$ cat src/rtl/stream_demux.sv
// Two-port stream demultiplexer with a one-entry holding register per output port.
// Optional per-port delivery counters are built when STREAM_DEMUX_CNT_EN is defined.
module stream_demux #(
  parameter int SIZE = 6
) (
  input  logic            clk,
  input  logic            rst_n,
  input  logic [SIZE-1:0] in,
  input  logic            in_valid,
  output logic            in_ready,
  input  logic            sel,
  output logic [SIZE-1:0] out_a,
  output logic            out_a_valid,
  input  logic            out_a_ready,
  output logic [SIZE-1:0] out_b,
  output logic            out_b_valid,
  input  logic            out_b_ready
`ifdef STREAM_DEMUX_CNT_EN
  ,
  output logic [7:0]      cnt_a,
  output logic [7:0]      cnt_b
`endif
);

  typedef enum logic {
    EMPTY = 1'b0,
    FULL  = 1'b1
  } state_t;

  state_t          state_a_r;
  state_t          state_b_r;
  state_t          state_a_nxt_s;
  state_t          state_b_nxt_s;
  logic [SIZE-1:0] data_a_r;
  logic [SIZE-1:0] data_b_r;
  logic            acc_a_s;
  logic            acc_b_s;
  logic            dlv_a_s;
  logic            dlv_b_s;
  logic            ready_s;

  // Handshake decode; readiness looks only at the selected port, never at in_valid.
  always_comb begin
    dlv_a_s = (state_a_r == FULL) && out_a_ready;
    dlv_b_s = (state_b_r == FULL) && out_b_ready;
    if (sel) begin
      ready_s = (state_b_r == EMPTY) || out_b_ready;
    end else begin
      ready_s = (state_a_r == EMPTY) || out_a_ready;
    end
    acc_a_s = in_valid && ready_s && !sel;
    acc_b_s = in_valid && ready_s && sel;
  end

  // State registers for both port FSMs.
  always_ff @(posedge clk or negedge rst_n) begin
    if (!rst_n) begin
      state_a_r <= EMPTY;
      state_b_r <= EMPTY;
    end else begin
      state_a_r <= state_a_nxt_s;
      state_b_r <= state_b_nxt_s;
    end
  end

  // Next-state logic; a simultaneous delivery and accept keeps the port FULL.
  always_comb begin
    state_a_nxt_s = state_a_r;
    state_b_nxt_s = state_b_r;
    case (state_a_r)
      EMPTY:   if (acc_a_s) state_a_nxt_s = FULL; else state_a_nxt_s = EMPTY;
      FULL:    if (dlv_a_s && !acc_a_s) state_a_nxt_s = EMPTY; else state_a_nxt_s = FULL;
      default: state_a_nxt_s = EMPTY;
    endcase
    case (state_b_r)
      EMPTY:   if (acc_b_s) state_b_nxt_s = FULL; else state_b_nxt_s = EMPTY;
      FULL:    if (dlv_b_s && !acc_b_s) state_b_nxt_s = EMPTY; else state_b_nxt_s = FULL;
      default: state_b_nxt_s = EMPTY;
    endcase
  end

  // Output decode straight from the state and data registers.
  always_comb begin
    in_ready    = ready_s;
    out_a_valid = (state_a_r == FULL);
    out_b_valid = (state_b_r == FULL);
    out_a       = data_a_r;
    out_b       = data_b_r;
  end

  // Holding registers keep the last loaded word while the port is empty.
  always_ff @(posedge clk or negedge rst_n) begin
    if (!rst_n) begin
      data_a_r <= {SIZE{1'b0}};
      data_b_r <= {SIZE{1'b0}};
    end else begin
      if (acc_a_s) begin
        data_a_r <= in;
      end
      if (acc_b_s) begin
        data_b_r <= in;
      end
    end
  end

`ifdef STREAM_DEMUX_CNT_EN
  logic [7:0] cnt_a_r;
  logic [7:0] cnt_b_r;

  // Delivery counters wrap naturally at 8 bits.
  always_ff @(posedge clk or negedge rst_n) begin
    if (!rst_n) begin
      cnt_a_r <= 8'd0;
      cnt_b_r <= 8'd0;
    end else begin
      if (dlv_a_s) begin
        cnt_a_r <= cnt_a_r + 8'd1;
      end
      if (dlv_b_s) begin
        cnt_b_r <= cnt_b_r + 8'd1;
      end
    end
  end

  assign cnt_a = cnt_a_r;
  assign cnt_b = cnt_b_r;
`endif

endmodule
$ cat config.mk
export PLATFORM = ihp-sg13g2
export DESIGN_NAME = stream_demux
export DESIGN_NICKNAME = d
export VERILOG_FILES = /design/src/rtl/stream_demux.sv
export SDC_FILE = /design/constraint.sdc
export NUM_CORES = 1
export LEC_CHECK = 0
export ABC_CLOCK_PERIOD_IN_PS = 900
export BUFFER_PORTS_ARGS = -buffer_cell sg13g2_buf_1
export CORE_AREA = 24 24 87 90
export CTS_CLUSTER_DIAMETER = 120
export CTS_CLUSTER_SIZE = 8
export DETAILED_ROUTE_END_ITERATION = 7
export DIE_AREA = 0 0 111 114
export PLACE_DENSITY = 0.55
export SYNTH_ARGS = -nofsm -noshare
export SYNTH_HDL_FRONTEND = slang
export SYNTH_SLANG_ARGS = --single-unit
$ cat constraint.sdc
create_clock -name clk -period 0.9 [get_ports clk]
set_input_delay 0.09 -clock clk [delete_from_list [all_inputs] [get_ports clk]]
set_output_delay 0.09 -clock clk [all_outputs]
set_load 0.02 [all_outputs]
# Word-level counts from Yosys, hierarchy flattened
# Index checks and enable logic that the tools add are counted.
# totals
output_inout_bits	15
reg_bits	14
wordCells	25
input_bits	12
# classes
n_mux	7
n_reduce_logical	12
bitwise	2
# op_table
op	n
$logic_and 1x1->1	7
$mux 1	5
$pmux 1 s2	2
$logic_not 1->1	3
$logic_or 1x1->1	2
$not 1->1	2

# Depth between registers and ports, before layout
# Gate-level depths: netlist of the first run.
# logic_depth
ltp_word	9
ltp_mapped	3
mapped_depth_nobuf	3

# Worst setup path before layout of the first run
# Ideal clock, no wire load.
# synth_timing
path_kind	register to register
from	register state_b_r, in the netlist out_b_valid
to	register data_b_r[0], in the netlist out_b[0]
setup_time_ps	122
path_stages_with_launch	4
path_buffers	0
period_less_slack_ps	751
required_ps	778
t_arrival_ps	629
setup_slack_ps	149
path_cell_list	dfrbpq_1 nor2b_2 nor2_2 mux2_1
# synth_via
elab_chain_cells	5
# synth_rtl
item	line	source
start: declaration	31	state_t state_b_r;
start signal: assignment	62	state_b_r <= state_b_nxt_s;
$not 1->1	--	
$logic_or 1x1->1	47	ready_s = (state_b_r == EMPTY) || out_b_ready;
$mux 1	46	if (sel) begin
$logic_and 1x1->1 (2 in a row)	52	acc_b_s = in_valid && ready_s && sel;
end signal: assignment	95	data_b_r <= {SIZE{1'b0}};
end signal: assignment	101	data_b_r <= in;
end: declaration	35	logic [SIZE-1:0] data_b_r;
# No other way between the ends.
# A chain may end at the register's enable or synchronous reset.

# Final worst setup path of the first run
# layout_timing
from	register state_b_r, in the netlist out_b_valid
to	output port in_ready
# layout_via
elab_chain_cells	3
# layout_rtl
item	line	source
$not 1->1	--	
$logic_or 1x1->1	47	
$mux 1	46	
end: declaration	10	output logic in_ready,
# No other way between the ends.

==> results.py, run 1 <==
metrics = {
    "floorplanning": {
        "core_area_um2": 3800,
        "die_h_um": 114,
        "num_rows": 16,
        "taps": 0,
        "fp.dieW_um": 111,
        "die_area_um2": 12700,
        "start_util_pct": 26.5,
        "num_io_pins": 27,
    },
    "clocking": {
        "htree_levels": 1,
        "cts_buffer_depth": 2,
        "ctsResizeCount": 0,
        "clk_pin_slew_worst_paths_ns": 0.08,
        "cts_tree": "done",
        "holdBufCountCts": 0,
        "cts_inserted_buffers": 3,
        "cts_setup_buffers": 0,
        "root_buffer": "buf_2",
        "cts_sinks": 14,
        "clk_latency_ns": 0.18,
    },
    "synth": {
        "synthDistinctLibCells": 9,
        "syn_avg_cell_area_um2": 28.0,
        "synthCells": 36,
        "yosysSeqAreaShare_pct": 68.0,
        "syn_area_um2": 1010,
        "yosysTopAreaCellShare_pct": 68.0,
        "synthTopCellsByArea": "dfrbpq_1, mux2_1, nand2b_2",
        "syn-num-nets": 48,
        "yosysWarnings": 1,
        "synth-seq-cells": 14,
        "synth_top_cell_by_area": "dfrbpq_1",
    },
    "pwr": {
        "p_sw_mw": 0.280,
        "p_per_area_nw_per_um2": 1130,
        "power_frac_comb_pct": 16.4,
        "clkPwrFrac_pct": 13.7,
        "p_sw_share_pct": 20.0,
        "power.leakage_nw": 164,
        "vdd_drop_max_mv": 2.50,
        "power_mw": 1.40,
        "p_int_mw": 1.12,
        "power_frac_seq_pct": 69.9,
    },
    "place": {
        "dp_hpwl_mm": 1.73,
        "dpl_cell_area_um2": 1210,
        "dp_slack_ns": 0.0920,
        "port_buffers": 26,
        "gp_congestion": 0.531,
    },
    "route": {
        "postRouteWirelength_mm": 2.05,
        "drc": 0,
        "drtIter0Drc": 36,
        "wl_per_cell_um": 31.0,
        "ant_nets": 0,
        "dr_wl_metal3_mm": 1.14,
        "firstDrtPassIters": 2,
        "metal4RoutedLength_um": 3,
        "metal2Wirelength_um": 904,
        "route.vias.total": 368,
        "viasPerCell": 5.58,
    },
    "global_routing": {
        "grt_pass1_wl_mm": 2.92,
        "grt_max_degree": 9,
        "grtUsageTotal_pct": 2.30,
        "grt.overflow.total": 0,
        "grt_pass1_vias": 423,
        "antenna_found_initial": 0,
    },
    "sta": {
        "fin_crit_ns": 0.791,
        "drv_fanout": 0,
        "fin_worst_skew_ns": 0.00221,
        "finalWorstSetupSlack_ns": 0.109,
        "setup_tns_ns": 0,
        "finalCritPeriodShare_pct": 87.9,
        "tightest_slew_ns": 0.196,
        "grt_setup_unrepaired": "no",
        "slew_violations": 0,
        "max_freq_ghz": 1.26,
        "finalHoldViolations": 0,
        "setup_viol": 0,
        "slew_headroom_pct": 92.2,
    },
    "finish": {
        "stdcell_area_um2": 1230,
        "syn2layout_area_growth_pct": 22.3,
        "nNetsFinal": 80,
        "final_common_cell": "buf_1",
        "antennaDiodeCount": 0,
        "layout-drive-gt1-share_pct": 13.6,
        "utilization_pct": 32.4,
        "layout_common_cells": "buf_1, dfrbpq_1, mux2_1, buf_2",
    },
    "critical_path": {
        "cp-start-kind": "register",
        "crit_arrival_ns": 0.70,
        "end_kind": "output port",
        "path_max_fanout": 3,
        "required_ns": 0.81,
        "criticalPathCategory": "reg2out",
    },
    "flow_run": {
        "max-cap-violations": 0,
    },
    "outcome": {
        "status": "complete, no violations",
    },
    "hold_path": {
        "hp-class": "in2reg",
    },
}
[worst max-delay path, stage by stage (launching register included)]
cell      delay [ns]
dfrbpq_1        0.20
nor2b_2         0.13
a21oi_1         0.07
buf_1           0.12
[cells in the mapped netlist (all sizes together)]
cell type,number
mux2,12
a21oi,1
nor2b,2
dfrbpq,14
nand2b,3
nand2,2
nor2,2
[power by group through the flow]
| stage | registers [mW] | clock network [mW] | logic, mW |
|---|---|---|---|
| 2_1_floorplan | 1.05 | 0 | 0.0787 |
| 3_3_place_gp | 0.997 | 0 | 0.236 |
| 3_5_place_dp | 0.997 | 0 | 0.238 |
| 4_1_cts | 0.981 | 0.193 | 0.239 |
| 5_1_grt | 0.986 | 0.214 | 0.253 |
| 6_report | 0.979 | 0.191 | 0.230 |
[logic make-up after synthesis]
family	Yosys count	synth area share, %
flops	14	68.0
mux	12	21.6
simple gates	9	9.53
compound gates	1	0.899
[through the flow]
stage          hold WS, ns  cells
2_1_floorplan        0.187     36
3_3_place_gp         0.280     63
3_5_place_dp         0.278     63
4_1_cts             0.0832     66
5_1_grt             0.0825     66
6_report            0.0844     66
[flip-flops by register name (all words and copies together), names as in the netlist]
signal and count:
out_b 6, out_b_valid 1, out_a_valid 1, out_a 6
[final timing paths]
kind / cells past startpoint / startpoint / slack (ns) / endpoint
min in group asynchronous: 1 / rst_n / 0.22 / out_a[4]
hold reg to reg: 2 / out_a_valid / 0.31 / out_a_valid
hold / removal: 3 / in_valid / 0.08 / out_a_valid
setup reg to reg: 3 / out_a_valid / 0.13 / out_a[0]
setup / recovery: 3 / out_b_valid / 0.11 / in_ready
max in group asynchronous: 2 / rst_n / 0.48 / out_a[0]
[layout make-up]
cell class	count	area [um2]
clock buffer	3	27.2
fill	258	2570
multi-input combinational	22	323
sequential	14	686
timing repair buffer	27	198
[per-layer routing]
| metal | track usage [%] | part of all wire [%] | vias up |
|---|---|---|---|
| Metal1 | - | - | 195 |
| Metal5 | 0 | 0 | - |
| Metal4 | 0 | 0.15 | 0 |
| Metal2 | 4.90 | 44 | 171 |
| Metal3 | 4.35 | 56 | 2 |
No activity file was read; power rests on OpenSTA's default activity.
==> inputs of run 2 (changes only) <==
==> constraint.sdc (replaced) <==
create_clock -name clk -period 0.9 [get_ports clk]
set_input_delay 0.135 -clock clk [delete_from_list [all_inputs] [get_ports clk]]
set_output_delay 0.135 -clock clk [all_outputs]
set_load 0.02 [all_outputs]
==> run 2 against run 1 <==
- non-clock buffer count is the same
- critical path depth is the same
- wire length is essentially flat
- critical endpoint unchanged
==> results.py, run 2 (synthesis results as in run 1) <==
metrics = {
    "outcome": {
        "status": "complete, no violations",
    },
    "critical_path": {
        "criticalPathCategory": "reg2out",
        "cp-start-kind": "register",
        "crit_arrival_ns": 0.69,
        "end_kind": "output port",
        "required_ns": 0.76,
        "path_max_fanout": 3,
    },
    "finish": {
        "fillers": 257,
        "syn2layout_area_growth_pct": 22.5,
        "layout.cells.non_filler": 66,
        "final_common_cell": "buf_1",
        "utilization_pct": 32.5,
        "antennaDiodeCount": 0,
        "stdcell_area_um2": 1240,
        "layout_common_cells": "buf_1, dfrbpq_1, mux2_1, buf_2",
        "layout-drive-gt1-share_pct": 15.2,
        "nNetsFinal": 80,
    },
    "place": {
        "dpl_cell_area_um2": 1210,
        "port_buffers": 26,
        "gp_congestion": 0.530,
        "place_inst": 63,
        "dp_hpwl_mm": 1.73,
    },
    "route": {
        "firstDrtPassIters": 2,
        "drc": 0,
        "route.vias.total": 368,
        "drtIter0Drc": 30,
        "wl_per_cell_um": 31.0,
        "ant_nets": 0,
        "postRouteWirelength_mm": 2.05,
        "viasPerCell": 5.58,
    },
    "clocking": {
        "htree_levels": 1,
        "clk_pin_slew_worst_paths_ns": 0.08,
        "cts_tree": "done",
        "clk_latency_ns": 0.18,
        "cts_sinks": 14,
        "cts_inserted_buffers": 3,
        "cts_buffer_depth": 2,
        "root_buffer": "buf_2",
        "holdBufCountCts": 0,
    },
    "sta": {
        "max_freq_ghz": 1.22,
        "hold_ws_ns": 0.129,
        "tightest_slew_ns": 0.196,
        "setup_tns_ns": 0,
        "slew_headroom_pct": 92.2,
        "fin_worst_skew_ns": 0.00220,
        "finalHoldViolations": 0,
        "setup_viol": 0,
        "drv_fanout": 0,
        "fin_crit_ns": 0.822,
        "grt_setup_unrepaired": "no",
        "finalCritPeriodShare_pct": 91.3,
        "slew_violations": 0,
    },
    "global_routing": {
        "grt_pass1_wl_mm": 2.92,
        "grt_max_degree": 9,
        "grt.overflow.total": 0,
        "grt_pass1_vias": 423,
        "antenna_found_initial": 0,
        "grtUsageTotal_pct": 2.30,
    },
    "floorplanning": {
        "die_h_um": 114,
        "start_util_pct": 26.5,
        "core_area_um2": 3800,
        "taps": 0,
        "num_io_pins": 27,
        "num_rows": 16,
        "fp.dieW_um": 111,
        "die_area_um2": 12700,
    },
    "hold_path": {
        "hp-class": "in2reg",
    },
    "pwr": {
        "power.leakage_nw": 164,
        "vdd_drop_max_mv": 2.50,
        "p_per_area_nw_per_um2": 1130,
    },
    "flow_run": {
        "max-cap-violations": 0,
    },
}
==> run 2: changes by cell type in the layout (fill, tap and decap cells not counted) <==
cell / previous run / this run
buf_1: 26 / 25
buf_2: 4 / 5
==> run 2: per-layer routing <==
metal	vias up	GRT usage, %	wire length [um]
Metal2	171	4.90	906
Metal5	-	0	0
Metal1	195	-	-
Metal3	2	4.35	1140
Metal4	0	0	3
==> run 2: final timing paths <==
path	slack (ns)	to	start	depth (start not counted)
worst max-delay path	0.08	in_ready	out_b_valid	3
worst min-delay path	0.13	out_a_valid	in_valid	3
worst max register to register	0.13	out_a[0]	out_a_valid	3
worst min register to register	0.31	out_a_valid	out_a_valid	2
max in group asynchronous	0.43	out_a[0]	rst_n	2
min in group asynchronous	0.26	out_a[4]	rst_n	1
==> run 2: report_power, final <==
| part | switching [mW] | total [mW] | internal (mW) |
|---|---|---|---|
| Combinational | 0.127 | 0.230 | 0.103 |
| Clock | 0.124 | 0.191 | 0.0673 |
| Sequential | 0.0297 | 0.979 | 0.949 |
==> run 2: final cells by class <==
class                           instances  area (um2)  area share, %
Multi-Input combinational cell         22         323           26.1
Sequential cell                        14         686           55.5
Timing Repair Buffer                   27         200           16.2
Clock buffer                            3        27.2           2.20
==> run 2: repair_timing <==
action                     in CTS  in global routing
gates resized for setup         0                  1
setup buffers                   0                  0
hold endpoints to repair        0                  0
setup endpoints to repair       0                  1
==> run 2: per-stage QoR <==
step	setup slack, ns	power (mW)
after floorplan	0.149	1.13
after CTS	0.0463	1.41
final	0.0780	1.40
after global routing	0.0143	1.45
after detailed placement	0.0470	1.24
after global placement	0.0561	1.23
==> run 2: critical path, cell delays in order, from the launching register on <==
cell and delay, ns:
dfrbpq_1 0.20, nor2b_2 0.13, a21oi_1 0.07, buf_2 0.10
==> inputs of run 3 (changes only) <==
- BUFFER_PORTS_ARGS: -buffer_cell sg13g2_buf_1 -> -buffer_cell sg13g2_buf_2
==> run 3 against run 2 <==
- non-clock buffer count unchanged
- combinational power increased by 10%
- maximum frequency unchanged
- sequential share of layout area decreased by 2.0 points
- critical path type unchanged
==> results.py, run 3 (synthesis results as in run 1) <==
metrics = {
    "outcome": {
        "status": "complete, no violations",
    },
    "finish": {
        "nNetsFinal": 80,
        "layout-drive-gt1-share_pct": 53.0,
        "stdcell_area_um2": 1280,
        "layout_common_cells": "buf_2, dfrbpq_1, mux2_1",
        "final_common_cell": "buf_2",
        "layout.cells.non_filler": 66,
        "antennaDiodeCount": 0,
        "syn2layout_area_growth_pct": 27.0,
        "fillers": 247,
    },
    "sta": {
        "finalCritPeriodShare_pct": 91.3,
        "tightest_slew_ns": 0.200,
        "drv_fanout": 0,
        "grt_setup_unrepaired": "no",
        "max_freq_ghz": 1.22,
        "slew_headroom_pct": 92.0,
        "fin_worst_skew_ns": 0.00207,
        "slew_violations": 0,
        "finalHoldViolations": 0,
        "setup_viol": 0,
        "setup_tns_ns": 0,
        "fin_crit_ns": 0.822,
    },
    "route": {
        "postRouteWirelength_mm": 2.06,
        "drtIter0Drc": 31,
        "firstDrtPassIters": 3,
        "drc": 0,
        "viasPerCell": 5.23,
        "ant_nets": 0,
        "route.vias.total": 345,
        "wl_per_cell_um": 31.2,
    },
    "clocking": {
        "clk_latency_ns": 0.17,
        "cts_inserted_buffers": 3,
        "htree_levels": 1,
        "root_buffer": "buf_2",
        "cts_tree": "done",
        "clk_pin_slew_worst_paths_ns": 0.07,
        "cts_sinks": 14,
        "ctsResizeCount": 0,
        "cts_buffer_depth": 2,
        "cts_setup_buffers": 0,
        "holdBufCountCts": 0,
    },
    "critical_path": {
        "criticalPathCategory": "reg2out",
        "crit_arrival_ns": 0.69,
        "end_kind": "output port",
        "required_ns": 0.76,
        "rr_worst_depth": 3,
        "reg2reg_from": "out_a_valid",
        "r2r_slack_ns": 0.12,
        "path_max_fanout": 3,
        "r2r-end": "out_a[2]",
        "cp-start-kind": "register",
    },
    "place": {
        "port_buffers": 26,
        "place_inst": 63,
        "gp_congestion": 0.527,
        "dpl_cell_area_um2": 1250,
        "dp_hpwl_mm": 1.75,
    },
    "pwr": {
        "vdd_drop_max_mv": 4.15,
        "power.leakage_nw": 165,
        "p_per_area_nw_per_um2": 1110,
        "power_mw": 1.42,
    },
    "floorplanning": {
        "num_io_pins": 27,
        "taps": 0,
        "die_area_um2": 12700,
        "fp.dieW_um": 111,
        "num_rows": 16,
        "start_util_pct": 26.5,
        "core_area_um2": 3800,
        "die_h_um": 114,
    },
    "hold_path": {
        "holdCritStartpoint": "in_valid",
        "hp-class": "in2reg",
        "whs_path_depth": 3,
        "hold_end": "out_a_valid",
    },
    "global_routing": {
        "grt_pass1_wl_mm": 2.91,
        "grt_max_degree": 9,
        "grt_pass1_vias": 393,
        "antenna_found_initial": 0,
        "grtUsageTotal_pct": 2.36,
        "grt.overflow.total": 0,
    },
    "flow_run": {
        "max-cap-violations": 0,
    },
}
[run 3: report_power, final]
| group | switching [mW] | internal [mW] |
|---|---|---|
| registers | 0.0303 | 0.950 |
| logic | 0.126 | 0.129 |
| clock network | 0.119 | 0.0672 |
| total | 0.275 | 1.15 |
[run 3: per-stage QoR]
step / util (%) / hold slack, ns / setup WS, ns
final: 33.7 / 0.133 / 0.0780
after global placement: 33.0 / 0.294 / 0.0691
after CTS: 33.7 / 0.127 / 0.0613
after floorplan: - / 0.232 / 0.149
after detailed placement: 33.0 / 0.306 / 0.0633
after global routing: 33.7 / 0.122 / 0.0259
[run 3: worst max-delay path by stage]
stage                          end   startpoint  slack [ns]  depth (start not counted)
after floorplan           out_b[0]  out_b_valid        0.15                          3
after global placement    out_a[5]  out_a_ready        0.07                          4
after detailed placement  out_a[2]          sel        0.06                          4
after CTS                 in_ready  out_b_valid        0.06                          3
after global routing      in_ready  out_b_valid        0.03                          3
final                     in_ready  out_b_valid        0.08                          3
[run 3: layer usage]
metal	track usage [%]	routed length, um	up-vias	share of wire [%]
Metal1	-	-	195	-
Metal4	0	1	0	0.049
Metal5	0	0	-	0
Metal2	4.94	927	148	45
Metal3	4.52	1130	2	55
[run 3: cell type report]
cell class / instances / area, um2 / share of cell area (%)
Sequential cell: 14 / 686 / 53.5
Multi-Input combinational cell: 22 / 323 / 25.2
Clock buffer: 3 / 27.2 / 2.12
Timing Repair Buffer: 27 / 245 / 19.1
[run 3: critical path, cell delays in order (launching register included)]
cell      delay (ns)
dfrbpq_1        0.20
nor2b_2         0.13
a21oi_1         0.07
buf_2           0.10
